==> src/rtl/irq_context_ctrl.sv <==
// Interrupt context controller: selects the main/shadow register bank, records
// registers written by the ISR, and copies them back into the shadow bank after return.
module irq_context_ctrl #(
  parameter int REG_NUM    = 32,
  parameter int DATA_WIDTH = 64,
  localparam int AW        = $clog2(REG_NUM)
) (
  input  logic                  clk,
  input  logic                  reset,
  input  logic                  irq_req,
  input  logic                  irq_ret,
  input  logic                  cpu_wr_en,
  input  logic [AW-1:0]         cpu_wr_addr,
  input  logic [DATA_WIDTH-1:0] main_rd_data,
  output logic                  interrupt,
  output logic                  irq_ack,
  output logic                  stall,
  output logic [AW-1:0]         sync_rd_addr,
  output logic                  shadow_wr_en,
  output logic [AW-1:0]         shadow_wr_addr,
  output logic [DATA_WIDTH-1:0] shadow_wr_data
);

  typedef enum logic [1:0] {
    ST_RUN  = 2'd0,
    ST_ISR  = 2'd1,
    ST_SYNC = 2'd2
  } state_e;

  state_e               state_q, state_d;
  logic [REG_NUM-1:0]   dirty_q, dirty_d;
  logic [REG_NUM-1:0]   wr_mask;
  logic [REG_NUM-1:0]   idx_mask;
  logic [AW-1:0]        idx;

  always_ff @(posedge clk) begin
    if (!reset) begin
      state_q <= ST_RUN;
      dirty_q <= '0;
    end else begin
      state_q <= state_d;
      dirty_q <= dirty_d;
    end
  end

  // One-hot of the register the CPU writes this cycle; register 0 is never tracked.
  always_comb begin
    wr_mask = '0;
    if (cpu_wr_en && (cpu_wr_addr != '0)) wr_mask[cpu_wr_addr] = 1'b1;
  end

  // Lowest dirty index; scanning downward leaves the lowest set bit last.
  always_comb begin
    idx      = '0;
    idx_mask = '0;
    for (int i = REG_NUM - 1; i >= 0; i--) begin
      if (dirty_q[i]) idx = i[AW-1:0];
    end
    if (dirty_q != '0) idx_mask[idx] = 1'b1;
  end

  always_comb begin
    state_d        = state_q;
    dirty_d        = dirty_q;
    irq_ack        = 1'b0;
    interrupt      = 1'b0;
    stall          = 1'b0;
    sync_rd_addr   = '0;
    shadow_wr_en   = 1'b0;
    shadow_wr_addr = '0;
    shadow_wr_data = main_rd_data;
    unique case (state_q)
      ST_RUN: begin
        if (irq_req && reset) begin
          irq_ack = 1'b1;
          state_d = ST_ISR;
        end
      end
      ST_ISR: begin
        interrupt = 1'b1;
        dirty_d   = dirty_q | wr_mask;
        // A return always wins over a concurrent request; the request stays pending.
        if (irq_ret) state_d = (dirty_d != '0) ? ST_SYNC : ST_RUN;
      end
      ST_SYNC: begin
        stall          = 1'b1;
        sync_rd_addr   = idx;
        shadow_wr_addr = idx;
        // A CPU write to the same register already lands in both banks.
        shadow_wr_en   = !(cpu_wr_en && (cpu_wr_addr == idx));
        dirty_d        = dirty_q & ~idx_mask & ~wr_mask;
        if (dirty_d == '0) state_d = ST_RUN;
      end
      default: begin
        state_d = ST_RUN;
        dirty_d = '0;
      end
    endcase
  end

endmodule

==> config.mk <==
export PLATFORM = ihp-sg13g2
export DESIGN_NAME = irq_context_ctrl
export DESIGN_NICKNAME = d
export VERILOG_FILES = /design/src/rtl/irq_context_ctrl.sv
export SDC_FILE = /design/constraint.sdc
export NUM_CORES = 1
export LEC_CHECK = 0
export BUFFER_PORTS_ARGS = -buffer_cell sg13g2_buf_1
export CAP_MARGIN = 10
export CORE_MARGIN = 20
export CORE_UTILIZATION = 34
export CTS_BUF_LIST = sg13g2_buf_8
export DETAILED_ROUTE_END_ITERATION = 10
export SETUP_SLACK_MARGIN = 0.02
export SLEW_MARGIN = 10
export SYNTH_ARGS = -nofsm -noshare
export SYNTH_HDL_FRONTEND = slang
export SYNTH_SLANG_ARGS = --single-unit
==> constraint.sdc <==
create_clock -name clk -period 2.4 [get_ports clk]
set_input_delay 0.72 -clock clk [delete_from_list [all_inputs] [get_ports clk]]
set_output_delay 0.72 -clock clk [all_outputs]
set_load 0.01 [all_outputs]
==> ihp-sg13g2_excerpts/config.mk <==
# From ihp-sg13g2/config.mk (excerpt)
# The design's config.mk overrides what is set with ?=.
export DONT_USE_CELLS += \
sg13g2_lgcp_1 \
sg13g2_sighold \
sg13g2_slgcp_1 \
sg13g2_dfrbp_2
export IO_PLACER_V ?= Metal2
export IO_PLACER_H ?= Metal3
export CORE_MARGIN ?= 17.5
export PLACE_DENSITY ?= 0.65
export MIN_ROUTING_LAYER    ?= Metal2
export MAX_ROUTING_LAYER    ?= Metal5
==> ihp-sg13g2_excerpts/tech.lef <==
# From ihp-sg13g2/lef/sg13g2_tech.lef (excerpt)
LAYER Metal2
  TYPE ROUTING ;
  DIRECTION VERTICAL ;
  PITCH 0.48 ;
  WIDTH 0.20 ;
END Metal2
LAYER Metal3
  TYPE ROUTING ;
  DIRECTION HORIZONTAL ;
  PITCH 0.42 ;
  WIDTH 0.20 ;
END Metal3
LAYER Metal4
  TYPE ROUTING ;
  DIRECTION VERTICAL ;
  PITCH 0.48 ;
  WIDTH 0.20 ;
END Metal4
LAYER Metal5
  TYPE ROUTING ;
  DIRECTION HORIZONTAL ;
  PITCH 0.42 ;
  WIDTH 0.20 ;
END Metal5
# From ihp-sg13g2/lef/sg13g2_stdcell.lef (excerpt)
SITE CoreSite
  CLASS CORE ;
  SIZE 0.48 BY 3.78 ;
END CoreSite
==> ihp-sg13g2_excerpts/setRC.tcl <==
# From ihp-sg13g2/setRC.tcl (excerpt)
# kohm/um and pF/um, for estimates until the routed wires are extracted.
set_layer_rc -layer Metal2 -resistance 2.53519E-03 -capacitance 1.69121E-04
set_layer_rc -layer Metal3 -resistance 1.54329E-03 -capacitance 1.82832E-04
set_layer_rc -layer Metal4 -resistance 6.31424E-04 -capacitance 1.66454E-04
set_layer_rc -layer Metal5 -resistance 6.84051E-04 -capacitance 8.57431E-05
set_wire_rc -signal -resistance 2.07259E-03 -capacitance 1.73072E-04
set_wire_rc -clock -resistance 2.48603E-03 -capacitance 1.44812E-04
==> ihp-sg13g2_excerpts/cells.lib <==
/* Excerpt of the cell library that the flow read, with its values unchanged. It holds, for a
   selection of cell families, the type with the most total area after synthesis of run 1. It also
   covers part of the worst setup path after synthesis of run 1. Some of that path's arcs have their
   delay table, in full. Of an arc's conditions, only those that set its delay on the path are kept.
   The other tables are samples, cut to their first index points. Everything else is left out. */
/* ihp-sg13g2/lib/sg13g2_stdcell_typ_1p20V_25C.lib */
library (sg13g2_stdcell_typ_1p20V_25C) {
  delay_model : table_lookup;
  capacitive_load_unit (1,pf);
  leakage_power_unit : "1pW";
  time_unit : "1ns";
  voltage_unit : "1V";
  nom_temperature : 25;
  nom_voltage : 1.2;
  operating_conditions (sg13g2_stdcell_typ_1p20V_25C) {
    process : 1;
    temperature : 25;
    voltage : 1.2;
  }
  power_lut_template (POWER_7x7ds1) {
    variable_1 : input_transition_time;
    variable_2 : total_output_net_capacitance;
  }
  lu_table_template (TIMING_DELAY_7x7ds1) {
    variable_1 : input_net_transition;
    variable_2 : total_output_net_capacitance;
  }
  power_lut_template (passive_POWER_7x1ds1) {
    variable_1 : input_transition_time;
  }
  cell (sg13g2_a221oi_1) {
    area : 14.5152;
    pin (Y) {
      direction : "output";
      function : "!((A1*A2)+(B1*B2)+C1)";
      max_capacitance : 0.3;
      timing () {
        related_pin : "B1";
        timing_sense : negative_unate;
        timing_type : combinational;
        when : "(A1 * !A2 * B2 * !C1)";
        cell_fall (TIMING_DELAY_7x7ds1) {
          index_1 ("0.0186, 0.0966, 0.174, 0.3294, 0.6408, 1.263, 2.5074");
          index_2 ("0.001, 0.0234, 0.039, 0.0648, 0.108, 0.18, 0.3");
          values ( \
            "0.0456987, 0.140543, 0.204977, 0.311165, 0.488858, 0.783945, 1.27583", \
            "0.0772352, 0.182867, 0.247744, 0.354006, 0.531577, 0.826971, 1.31864", \
            "0.0973099, 0.22022, 0.288454, 0.39594, 0.573366, 0.868583, 1.36089", \
            "0.125271, 0.279726, 0.35872, 0.474954, 0.656384, 0.951571, 1.4426", \
            "0.164035, 0.369101, 0.468489, 0.607673, 0.810948, 1.11896, 1.61198", \
            "0.214233, 0.495308, 0.626451, 0.807252, 1.05676, 1.41303, 1.94152", \
            "0.276867, 0.662791, 0.844992, 1.08689, 1.41815, 1.86809, 2.49803" \
          );
        }
      }
    }
    pin (A1) {
      direction : "input";
      capacitance : 0.00296655;
      rise_capacitance : 0.00294125;
      fall_capacitance : 0.00299185;
    }
    pin (A2) {
      direction : "input";
      capacitance : 0.00300247;
      rise_capacitance : 0.00305076;
      fall_capacitance : 0.00295419;
    }
    pin (B1) {
      direction : "input";
      capacitance : 0.00292453;
      rise_capacitance : 0.00291621;
      fall_capacitance : 0.00293285;
    }
    pin (B2) {
      direction : "input";
      capacitance : 0.00302059;
      rise_capacitance : 0.00308525;
      fall_capacitance : 0.00295594;
    }
    pin (C1) {
      direction : "input";
      capacitance : 0.0028559;
      rise_capacitance : 0.00293337;
      fall_capacitance : 0.00277843;
    }
  }
  cell (sg13g2_buf_1) {
    area : 7.2576;
    cell_leakage_power : 110.317;
    pin (X) {
      direction : "output";
      function : "A";
      max_capacitance : 0.3;
      internal_power () {
        related_pin : "A";
        rise_power (POWER_7x7ds1) {
          index_1 ("0.0186, 0.0966");
          index_2 ("0.001, 0.0234");
          values ( \
            "0.00571442, 0.00612442", \
            "0.00544305, 0.00577911" \
          );
        }
      }
    }
    pin (A) {
      direction : "input";
      capacitance : 0.00226339;
      rise_capacitance : 0.00229273;
      fall_capacitance : 0.00223405;
    }
  }
  cell (sg13g2_dfrbpq_1) {
    area : 48.9888;
    cell_leakage_power : 510.516;
    pin (Q) {
      direction : "output";
      function : "IQ";
      max_capacitance : 0.3;
    }
    pin (CLK) {
      direction : "input";
      capacitance : 0.00276968;
      rise_capacitance : 0.00296935;
      fall_capacitance : 0.00253673;
      internal_power () {
        rise_power (passive_POWER_7x1ds1) {
          index_1 ("0.0186, 0.0966, 0.174");
          values ( \
            "0.0110468, 0.0106605, 0.0106869" \
          );
        }
      }
    }
    pin (D) {
      direction : "input";
      capacitance : 0.00141962;
      rise_capacitance : 0.00140953;
      fall_capacitance : 0.00142972;
    }
    pin (RESET_B) {
      direction : "input";
      capacitance : 0.00508666;
      rise_capacitance : 0.00509659;
      fall_capacitance : 0.00507838;
    }
    ff (IQ,IQN) {
      clear : "RESET_B'";
      clocked_on : "CLK";
      next_state : "D";
    }
  }
  cell (sg13g2_nand3_1) {
    area : 9.072;
    pin (Y) {
      direction : "output";
      function : "!(A*B*C)";
      max_capacitance : 0.3;
      timing () {
        related_pin : "A";
        timing_sense : negative_unate;
        timing_type : combinational;
        cell_fall (TIMING_DELAY_7x7ds1) {
          index_1 ("0.0186, 0.0966, 0.174, 0.3294, 0.6408, 1.263, 2.5074");
          index_2 ("0.001, 0.0234, 0.039, 0.0648, 0.108, 0.18, 0.3");
          values ( \
            "0.0439296, 0.180243, 0.273306, 0.426913, 0.684112, 1.11264, 1.82685", \
            "0.0694206, 0.217081, 0.310674, 0.464647, 0.722055, 1.15111, 1.86538", \
            "0.0856332, 0.252329, 0.347774, 0.502035, 0.759518, 1.18809, 1.90242", \
            "0.108146, 0.311207, 0.416124, 0.575859, 0.834069, 1.2623, 1.97746", \
            "0.140848, 0.401689, 0.527262, 0.708536, 0.98259, 1.41476, 2.12781", \
            "0.187646, 0.531913, 0.692326, 0.915855, 1.23504, 1.70455, 2.43509", \
            "0.254861, 0.712685, 0.926169, 1.21319, 1.61689, 2.17871, 2.99382" \
          );
        }
      }
    }
    pin (A) {
      direction : "input";
      capacitance : 0.00287977;
      rise_capacitance : 0.00291574;
      fall_capacitance : 0.0028438;
    }
    pin (B) {
      direction : "input";
      capacitance : 0.00300949;
      rise_capacitance : 0.00311491;
      fall_capacitance : 0.00290407;
    }
    pin (C) {
      direction : "input";
      capacitance : 0.00297917;
      rise_capacitance : 0.00310025;
      fall_capacitance : 0.00285809;
    }
  }
  cell (sg13g2_o21ai_1) {
    area : 9.072;
    cell_leakage_power : 126.64;
    pin (Y) {
      direction : "output";
      function : "!((A1+A2)*B1)";
      max_capacitance : 0.3;
    }
    pin (A1) {
      direction : "input";
      capacitance : 0.00337155;
      rise_capacitance : 0.00346418;
      fall_capacitance : 0.00327892;
    }
    pin (A2) {
      direction : "input";
      capacitance : 0.0033406;
      rise_capacitance : 0.00352754;
      fall_capacitance : 0.00315366;
    }
    pin (B1) {
      direction : "input";
      capacitance : 0.00320963;
      rise_capacitance : 0.00329962;
      fall_capacitance : 0.00311964;
    }
  }
}
# The excerpt's cells in the synthesized netlist of run 1
# synth_cell_usage
cell	count	area_um2
dfrbpq_1	34	1665.6
buf_1	101	733.0
o21ai_1	58	526.2
nand3_1	22	199.6
a221oi_1	13	188.7
types not in the excerpt (33)	360	3615.4
total	588	6928.5

# Slew, load and delay along the worst setup path after synthesis of run 1
# No wires, ideal clock.
# synth_path_start
path_type	input -> register
input_arrival_ns	0.7200
# synth_arcs
cell	pins	edge_in_out	input_transition_ns	load_cap_pF	arc_delay_ns	t_out_ns
buf_1	A to X	rise to rise	0.0000	0.0231	0.1064	0.8264
nor2b_1	B_N to Y	rise to rise	0.1023	0.0114	0.1684	0.9947
buf_1	A to X	rise to rise	0.1201	0.0281	0.1689	1.1636
nand3_1	A to Y	rise to fall	0.1231	0.0084	0.1257	1.2894
a22oi_1	B1 to Y	fall to rise	0.1071	0.0057	0.1196	1.4090
nand4_1	C to Y	rise to fall	0.0985	0.0029	0.1210	1.5300
a221oi_1	B1 to Y	fall to rise	0.0911	0.0024	0.1326	1.6625
and4_1	A to X	rise to rise	0.1002	0.0025	0.1507	1.8133
and4_1	B to X	rise to rise	0.0379	0.0025	0.1406	1.9538
and4_1	C to X	rise to rise	0.0372	0.0029	0.1496	2.1034
a221oi_1	B1 to Y	rise to fall	0.0393	0.0014	0.0560	2.1594
# synth_capture
arrival_time_ns	2.1594
required_ns	2.2685
path_slack_ns	0.1091

==> run metrics, run 1 <==
row cnt 37; routed vias/inst 7.01; DRT iter0 DRCs 367; H-tree depth 3; DRT Wirelength 18.8 mm; Num Clock Sinks 34; Nets 699; CP required 1.68 ns; FF+latch count, synth 34; Final Hold Vio Count 0; Final Cell Area 0.00718 mm2; crit start category flop; fin worst setup slack 0.0743 ns; period utilization 96.9%; routed wl Metal3 8.78 mm; Initial Utilization 34.8%; CP Max Fanout 5; initial antenna violation count 0; most common cell after layout, fill and taps aside buf_1; Die Wd 183 um; Core ar. 0.0199 mm2; reg2reg end state_q[1]$_SDFFE_PN0P_; synthesis-to-finish area growth 3.67%; main flop type after synthesis dfrbpq_1; 1st-pass router iterations 5; endpoint type of the worst setup path output port; post-synth top area share 24.0%; syn_area_per_cell 11.8 um2; Max Used Layer Metal5; most frequent cells in the layout buf_1 (106), nor2_1 (72), o21ai_1 (58); Worst Max-Slew Pin Slew 0.278 ns; FMAX 430 MHz; utilization after layout 36.0%; Critical Path Sink shadow_wr_en; clock-pin transition on the worst setup and hold timing paths 0.03 ns; Synth cell types 38; Final setup viols 0; sequential share of the synthesized area 24.0%; GRT Util Overall 7.30%; Mapped Area 0.00693 mm2; first-pass GRT wire length 27.4 mm; pwr dens 207 mW/mm2; Cells after Synth 588; max-slew violations 0; IO Pins 152; Setup Crit Path Kind flop to output port; TritonCTS clock tree done; placed cells 584; fin cells 629; Remaining DRCs 0; hpwl dp 14.7 mm; RR Startpoint dirty_q[9]$_SDFFE_PN0N_; Vias 4,409; RSZ-0062 raised after global routing true; Chip Height 183 um; max-cap violations 0; Metal4 routed WL 2.08 mm; Tapcell Cnt 0; antenna cells 0; CTS max path bufs 2; Worst Reg-to-Reg Cells 10; grt total ovfl 0; hold crit path type flop to flop; fraction of layout instances using a drive strength above 1 9.70%; Metal2 wire length 7.83 mm; Area after DPL 0.00658 mm2; worst slack, placed 0.0172 ns; Synth area leader dfrbpq_1; pins over their fanout limit 0; crit path DAT 1.61 ns; VDD IR-drop max 2.51 mV; setup slack, reg-to-reg 0.21 ns; largest net degree at the start of global routing 9; final clock skew 0.00509 ns; total CTS buffers 9; PortBufs 23; hold buffers post-CTS 0; vias in the first global route 4,036; Synth Warn # 1; static leakage 811 nW; Root Buffer buf_8; Synth area leaders dfrbpq_1 (24%), buf_1 (11%), o21ai_1 (7.6%); status complete, no violations; Worst Setup SP dirty_q[9]$_SDFFE_PN0N_; routed length per instance 30.0 um; latest clock arrival within the worst-skew pair 0.18 ns; die area 0.0334 mm2; slew margin rel. 88.9%; Final min period 2.33 ns; GP Congestion 0.624; Post-DRT Antenna Nets 0
## Yosys cell counts (2+ instances only)
master / n
buf_1: 101
nor2_1: 72
o21ai_1: 58
a21oi_1: 56
dfrbpq_1: 34
or2_1: 26
nand2_1: 24
nand3_1: 22
a22oi_1: 19
inv_1: 17
and2_1: 16
buf_8: 15
nand2b_1: 14
a221oi_1: 13
nor2b_1: 13
nor3_1: 12
nand4_1: 11
nor4_1: 11
a21o_1: 10
and4_1: 6
and3_1: 5
buf_4: 5
nor4_2: 4
nand3b_1: 3
xor2_1: 3
nand2_2: 2
nor2_2: 2
or2_2: 2
or4_1: 2
xnor2_1: 2
## stage by stage
step                hold WS (ns)  power (mW)  TNS (ns)
floorplan                  0.313       0.976         0
global placement           0.342        1.00         0
detailed placement         0.347        1.00         0
CTS                        0.364        1.47         0
global route               0.388        1.54   -0.0397
finish                     0.363        1.48         0
## cell families (layout without fill, tap and decap cells)
family                 count (synthesis)  after routing  synth area share [%]
other                                  1             34                 0.105
XOR/XNOR                               5              5                  1.05
AO/OA/AOI/OAI                        157            157                  22.7
buffers and inverters                141            149                  19.0
multiplexers                           2              2                 0.550
flip-flops                            34             34                  24.0
AND/OR/NAND/NOR                      248            248                  32.6
## timing repair
action / CTS / global route
setup endpoints to repair: 3 / 5
gates resized for setup: 4 / 28
pin swaps: 1 / 17
setup buffers: 0 / 30
## sequential cells by signal, indices dropped and copies added (netlist names)
signal,count
dirty_q,32
state_q,2
## routing by layer
| metal | GRT usage [%] | up-vias |
|---|---|---|
| Metal1 | - | 2032 |
| Metal2 | 16.7 | 2015 |
| Metal5 | 0 | - |
| Metal4 | 0.823 | 16 |
| Metal3 | 12.2 | 346 |
## critical path, cell delays in order, from the launching register on
cell and delay [ns]:
dfrbpq_1 0.25, nor4_2 0.27, nand2_1 0.12, o21ai_1 0.22
xor2_1 0.17, nand4_1 0.12, nor3_1 0.12, nor2_1 0.05
buf_2 0.09
## power by group
group	switching [mW]	internal, mW
Sequential	0.00816	0.777
Clock	0.181	0.282
Combinational	0.155	0.0805
Total	0.344	1.14
## worst min-delay path by stage
stage / cells after the start / end / slack, ns / start
after detailed placement: 2 / dirty_q[30]$_SDFFE_PN0N_ / 0.35 / dirty_q[30]$_SDFFE_PN0N_
after CTS: 2 / dirty_q[30]$_SDFFE_PN0N_ / 0.36 / dirty_q[30]$_SDFFE_PN0N_
final: 2 / dirty_q[29]$_SDFFE_PN0N_ / 0.36 / dirty_q[29]$_SDFFE_PN0N_
after floorplan: 2 / dirty_q[30]$_SDFFE_PN0N_ / 0.31 / dirty_q[30]$_SDFFE_PN0N_
after global routing: 2 / dirty_q[13]$_SDFFE_PN0N_ / 0.39 / dirty_q[13]$_SDFFE_PN0N_
after global placement: 2 / dirty_q[30]$_SDFFE_PN0N_ / 0.34 / dirty_q[30]$_SDFFE_PN0N_
## cell type report
cell class                      instances  area (um2)
Clock inverter                          6        32.7
Timing Repair Buffer                  116         875
Fill cell                            1384       12800
Tie cell                               34         247
Inverter                               18        99.8
Sequential cell                        34        1690
Multi-Input combinational cell        412        4020
Clock buffer                            9         212
(Power assumes the default switching activity.)
==> inputs of run 2 (changes only) <==
--- a/config.mk
+++ b/config.mk
@@ -8,7 +8,7 @@
 export BUFFER_PORTS_ARGS = -buffer_cell sg13g2_buf_1
 export CAP_MARGIN = 10
 export CORE_MARGIN = 20
-export CORE_UTILIZATION = 34
+export CORE_UTILIZATION = 25
 export CTS_BUF_LIST = sg13g2_buf_8
 export DETAILED_ROUTE_END_ITERATION = 10
 export SETUP_SLACK_MARGIN = 0.02
==> run 2 against run 1 <==
Register-to-register slack better by 0.12 ns. Final cell count up 0.64%. Die area up 28%. Largest power group unchanged. Critical path depth up 2. Utilization down 9.1 points. Hold slack better by 0.0080 ns. Via count down 1.4%. Setup slack better by 0.044 ns. First-iteration DRC count up 12%. Wire length up 0.42%.
==> run metrics, run 2 (synthesized netlist as in run 1, its figures left out) <==
Regs by FF count dirty_q: 32 flops, state_q: 2 flops; CP Max Fanout 6 (+1); Critical Path Sink shadow_wr_en; CP required 1.68 ns (about the same); TritonCTS clock tree done; slew margin rel. 85.1% (-3.8 points); Die Wd 206 um (+13%); first-pass GRT wire length 28.0 mm (+2.0%); Core ar. 0.0270 mm2 (+35%); status complete, no violations; CTS max path bufs 2 (unchanged); die area 0.0426 mm2 (+28%); final clock skew 0.00334 ns (-0.00175 ns); max reg flops 32 (unchanged); crit path DAT 1.56 ns (-0.05 ns); setup tns final 0 ns (unchanged); Remaining DRCs 0 (unchanged); Final setup viols 0 (unchanged); grt total ovfl 0 (unchanged); PortBufs 23 (unchanged); synthesis-to-finish area growth 4.71%; Worst Hold Depth 2 (unchanged); fraction of layout instances using a drive strength above 1 9.79% (+0.097 points); DRT iter0 DRCs 411 (+12%); VDD IR-drop max 1.47 mV (-41%); H-tree depth 3 (unchanged); GP Congestion 0.563 (-9.8%); Worst Max-Slew Pin Slew 0.373 ns (+0.0958 ns); DRT Wirelength 18.9 mm (+0.42%); fin worst setup slack 0.119 ns (+0.0442 ns); worst slack, placed 0.0259 ns (+0.00873 ns); Num Clock Sinks 34 (unchanged); Root Buffer buf_8; Final min period 2.28 ns (-0.0442 ns); hpwl dp 15.2 mm (+3.2%); 1st-pass router iterations 5 (unchanged); endpoint type of the worst setup path output port; FMAX 438 MHz (+1.9%); routed vias/inst 6.87 (-2.1%); Area after DPL 0.00664 mm2 (+0.94%); Chip Height 206 um (+13%); Biggest register dirty_q; antenna cells 0 (unchanged); reg2reg end state_q[1]$_SDFFE_PN0P_; setup slack, reg-to-reg 0.33 ns (+0.12 ns); max-cap violations 0 (unchanged); max-slew violations 0 (unchanged); RR Startpoint dirty_q[22]$_SDFFE_PN0N_; row cnt 43 (+16%); clock-pin transition on the worst setup and hold timing paths 0.03 ns (about the same); Worst Setup SP dirty_q[14]$_SDFFE_PN0N_; hold buffers post-CTS 0 (unchanged); Final Cell Area 0.00726 mm2 (+1.0%); largest net degree at the start of global routing 9 (unchanged); Final Hold Vio Count 0 (unchanged); total CTS buffers 9 (unchanged); hold slack 0.371 ns (+0.00797 ns); Vias 4,346 (-1.4%); Nets 703 (+0.57%); initial antenna violation count 0 (unchanged); GRT Util Overall 5.89% (-1.4 points); period utilization 95.1% (-1.8 points); routed length per instance 29.9 um (-0.21%); pwr dens 204 mW/mm2 (-1.4%); hold crit path type flop to flop; Worst Reg-to-Reg Cells 11 (+1); Tapcell Cnt 0 (unchanged); Post-DRT Antenna Nets 0 (unchanged); most common cell after layout, fill and taps aside buf_1; crit start category flop; vias in the first global route 4,112 (+1.9%); latest clock arrival within the worst-skew pair 0.18 ns (about the same); static leakage 1250 nW (+54%); Setup Crit Path Kind flop to output port; IO Pins 152 (unchanged); Initial Utilization 25.7% (-9.1 points); pins over their fanout limit 0 (unchanged); most frequent cells in the layout buf_1 (107), nor2_1 (71), o21ai_1 (58)
==> run 2: cell types whose count changed in the layout (fill, tap and decap cells not counted), sizes merged <==
cell,change
buf,+4
==> run 2: area by class of cell <==
type	count	area [um2]
timing repair buffer	120	938
clock inverter	6	32.7
multi-input combinational	412	4040
tie	34	247
inverter	18	99.8
clock buffer	9	212
sequential	34	1690
fill	1932	19700
==> run 2: how the worst min path moves through the flow <==
stage | from | to
finish | dirty_q[14]$_SDFFE_PN0N_ | dirty_q[14]$_SDFFE_PN0N_
global route | dirty_q[14]$_SDFFE_PN0N_ | dirty_q[14]$_SDFFE_PN0N_
CTS | dirty_q[25]$_SDFFE_PN0N_ | dirty_q[25]$_SDFFE_PN0N_
detailed placement | dirty_q[25]$_SDFFE_PN0N_ | dirty_q[25]$_SDFFE_PN0N_
global placement | dirty_q[30]$_SDFFE_PN0N_ | dirty_q[30]$_SDFFE_PN0N_
floorplan | dirty_q[30]$_SDFFE_PN0N_ | dirty_q[30]$_SDFFE_PN0N_
==> run 2: power by group <==
group | total (mW) | internal, mW | switching [mW]
clock network | 0.455 | 0.282 | 0.171
registers | 0.784 | 0.777 | 0.00656
logic | 0.241 | 0.0821 | 0.159
==> run 2: layer usage <==
layer | global-route usage (%) | vias to the layer above | routed length, um
Metal5 | 0.0413 | - | 136
Metal2 | 14.2 | 1998 | 8670
Metal3 | 9.28 | 296 | 8250
Metal4 | 0.654 | 15 | 1870
Metal1 | - | 2037 | -
==> run 2: stage by stage <==
step	power (mW)	cells	utilization [%]
floorplan	0.976	621	-
global placement	1.01	592	24.6
detailed placement	1.01	592	24.6
global route	1.53	633	26.9
finish	1.48	633	26.9
CTS	1.47	607	25.6
==> run 2: repair_timing <==
action                     in CTS  in global routing
pin swaps                       0                 22
setup endpoints to repair       3                  6
resized for setup               3                 34
setup buffers                   0                 26
==> run 2: critical path, stage by stage (launching register included) <==
cell and delay, ns:
dfrbpq_2 0.21, buf_1 0.09, nor4_2 0.24, nand2_2 0.11
nor2_1 0.11, o21ai_1 0.12, xor2_1 0.11, nand4_1 0.13
nor3_2 0.11, nor2_1 0.04, buf_2 0.10
==> inputs of run 3 (changes only) <==
--- a/config.mk
+++ b/config.mk
@@ -11,6 +11,7 @@
 export CORE_UTILIZATION = 25
 export CTS_BUF_LIST = sg13g2_buf_8
 export DETAILED_ROUTE_END_ITERATION = 10
+export PLACE_DENSITY = 0.48
 export SETUP_SLACK_MARGIN = 0.02
 export SLEW_MARGIN = 10
 export SYNTH_ARGS = -nofsm -noshare
==> constraint.sdc (replaced) <==
create_clock -name clk -period 2.76 [get_ports clk]
set_input_delay 0.828 -clock clk [delete_from_list [all_inputs] [get_ports clk]]
set_output_delay 0.828 -clock clk [all_outputs]
set_load 0.01 [all_outputs]
==> run 3 against run 2 <==
Clock skew up 0.0015 ns. Setup slack better by 0.058 ns. Clock power down 11%. Wire length up 2.9%. Utilization down 2.1 points. Sequential power down 13%. Sequential share of layout area up 1.6 points. Die area unchanged. Non-clock buffer count down 54. Global-route usage up 0.26 points. Via count down 4.6%. Critical endpoint unchanged. Highest routed layer unchanged.
==> run metrics, run 3 (synthesized netlist as in run 1, its figures left out) <==
row cnt 43 (unchanged); fin cells 579 (-8.5%); Hold Crit Start dirty_q[12]$_SDFFE_PN0N_; Biggest register dirty_q; Nets 649 (-7.7%); Chip Height 206 um (unchanged); Final Hold Vio Count 0 (unchanged); latest clock arrival within the worst-skew pair 0.18 ns (about the same); RR Startpoint dirty_q[1]$_SDFFE_PN0N_; reg2reg end state_q[1]$_SDFFE_PN0P_; crit path DAT 1.76 ns (+0.20 ns); hold slack 0.376 ns (+0.00532 ns); hpwl dp 15.9 mm (+4.6%); Die Wd 206 um (unchanged); PostCTS Resize Cnt 0 (-3); Worst Setup SP dirty_q[1]$_SDFFE_PN0N_; Tapcell Cnt 0 (unchanged); IO Pins 152 (unchanged); CP Max Fanout 7 (+1); slew margin rel. 80.5% (-4.6 points); routed length per instance 33.6 um (+13%); Num Clock Sinks 34 (unchanged); Vias 4,145 (-4.6%); most common cell after layout, fill and taps aside nor2_1; Setup Crit Path Kind flop to output port; setup slack, reg-to-reg 0.47 ns (+0.14 ns); Core ar. 0.0270 mm2 (unchanged); Final Cell Area 0.00669 mm2 (-7.8%); Initial Utilization 25.7% (unchanged); Root Buffer buf_8; period utilization 93.6%; initial antenna violation count 0 (unchanged); CP required 1.93 ns (+0.25 ns); Remaining DRCs 0 (unchanged); pins over their fanout limit 0 (unchanged); RSZ-0062 raised after global routing false; static leakage 1280 nW (+2.2%); final clock skew 0.00485 ns (+0.00150 ns); placed cells 564 (-4.7%); Final min period 2.58 ns; status complete, no violations; Final setup viols 0 (unchanged); GRT Util Overall 6.15% (+0.26 points); Worst Reg-to-Reg Cells 10 (-1); Worst Max-Slew Pin Slew 0.489 ns (+0.115 ns); FMAX 387 MHz; 1st-pass router iterations 4 (-1); VDD IR-drop max 1.08 mV (-27%); routed vias/inst 7.16 (+4.3%); Critical Path Sink shadow_wr_en; hold crit path type flop to flop; CTS max path bufs 2 (unchanged); grt total ovfl 0 (unchanged); hold buffers post-CTS 0 (unchanged); DRT iter0 DRCs 287 (-30%); clock-pin transition on the worst setup and hold timing paths 0.03 ns (about the same); max-slew violations 0 (unchanged); max reg flops 32 (unchanged); crit start category flop; GP Congestion 0.541 (-4.1%); die area 0.0426 mm2 (unchanged); antenna cells 0 (unchanged); most frequent cells in the layout nor2_1 (72), buf_1 (65), o21ai_1 (58); pwr dens 191 mW/mm2 (-6.4%); DRT Wirelength 19.5 mm (+2.9%); synthesis-to-finish area growth -3.43%; setup tns final 0 ns (unchanged); PortBufs 23 (unchanged); Filler Cell Count 1,950 (+0.93%); total CTS buffers 9 (unchanged); Area after DPL 0.00644 mm2 (-3.0%); first-pass GRT wire length 28.7 mm (+2.8%); largest net degree at the start of global routing 9 (unchanged); endpoint type of the worst setup path output port; Post-CTS Repair Setup Buffers 0 (unchanged); TritonCTS clock tree done; Pwr Total 1.28 mW (-14%); max-cap violations 0 (unchanged); Regs by FF count dirty_q: 32 flops, state_q: 2 flops; Post-DRT Antenna Nets 0 (unchanged); H-tree depth 3 (unchanged); fraction of layout instances using a drive strength above 1 4.32% (-5.5 points); vias in the first global route 4,030 (-2.0%)
-- run 3: changes by cell type in the layout (fill, tap and decap cells not counted), sizes merged --
cell,before,now
buf,129,75
-- run 3: through the flow --
stage	utilization (%)	setup slack (ns)
global placement	23.8	0.192
finish	24.8	0.177
global route	24.8	0.0558
CTS	24.7	0.165
detailed placement	23.8	0.182
floorplan	-	0.361
-- run 3: worst max-delay path, stage by stage (launching register included) --
cell and delay (ns):
dfrbpq_1 0.26, or2_2 0.19, or4_1 0.20, a21oi_1 0.19, a21o_1 0.24, xnor2_1 0.13
nand4_1 0.13, nor3_1 0.10, nor2_1 0.05, buf_1 0.10
-- run 3: final cells by class --
type / instances / area (um2) / area share (%)
Multi-Input combinational cell: 412 / 3950 / 59.0
Sequential cell: 34 / 1670 / 24.9
Timing Repair Buffer: 66 / 486 / 7.27
Tie cell: 34 / 247 / 3.69
Clock buffer: 9 / 212 / 3.17
Inverter: 18 / 99.8 / 1.49
Clock inverter: 6 / 32.7 / 0.488
-- run 3: where the power goes --
part	internal (mW)	switching, mW
sequential	0.674	0.00777
clock	0.245	0.156
combinational	0.0607	0.132
total	0.981	0.295
-- run 3: routing by layer --
layer,GRT usage [%],part of all wire [%],routed length (um)
Metal5,0,0.24,47
Metal4,0.897,11,2140
Metal3,10.3,46,9040
Metal2,13.9,42,8250
-- run 3: worst min-delay path by stage --
| stage | to | cells past startpoint |
|---|---|---|
| 4_1_cts | dirty_q[12]$_SDFFE_PN0N_ | 2 |
| 6_report | dirty_q[12]$_SDFFE_PN0N_ | 2 |
| 2_1_floorplan | dirty_q[30]$_SDFFE_PN0N_ | 2 |
| 5_1_grt | dirty_q[13]$_SDFFE_PN0N_ | 2 |
| 3_3_place_gp | dirty_q[12]$_SDFFE_PN0N_ | 2 |
| 3_5_place_dp | dirty_q[12]$_SDFFE_PN0N_ | 2 |
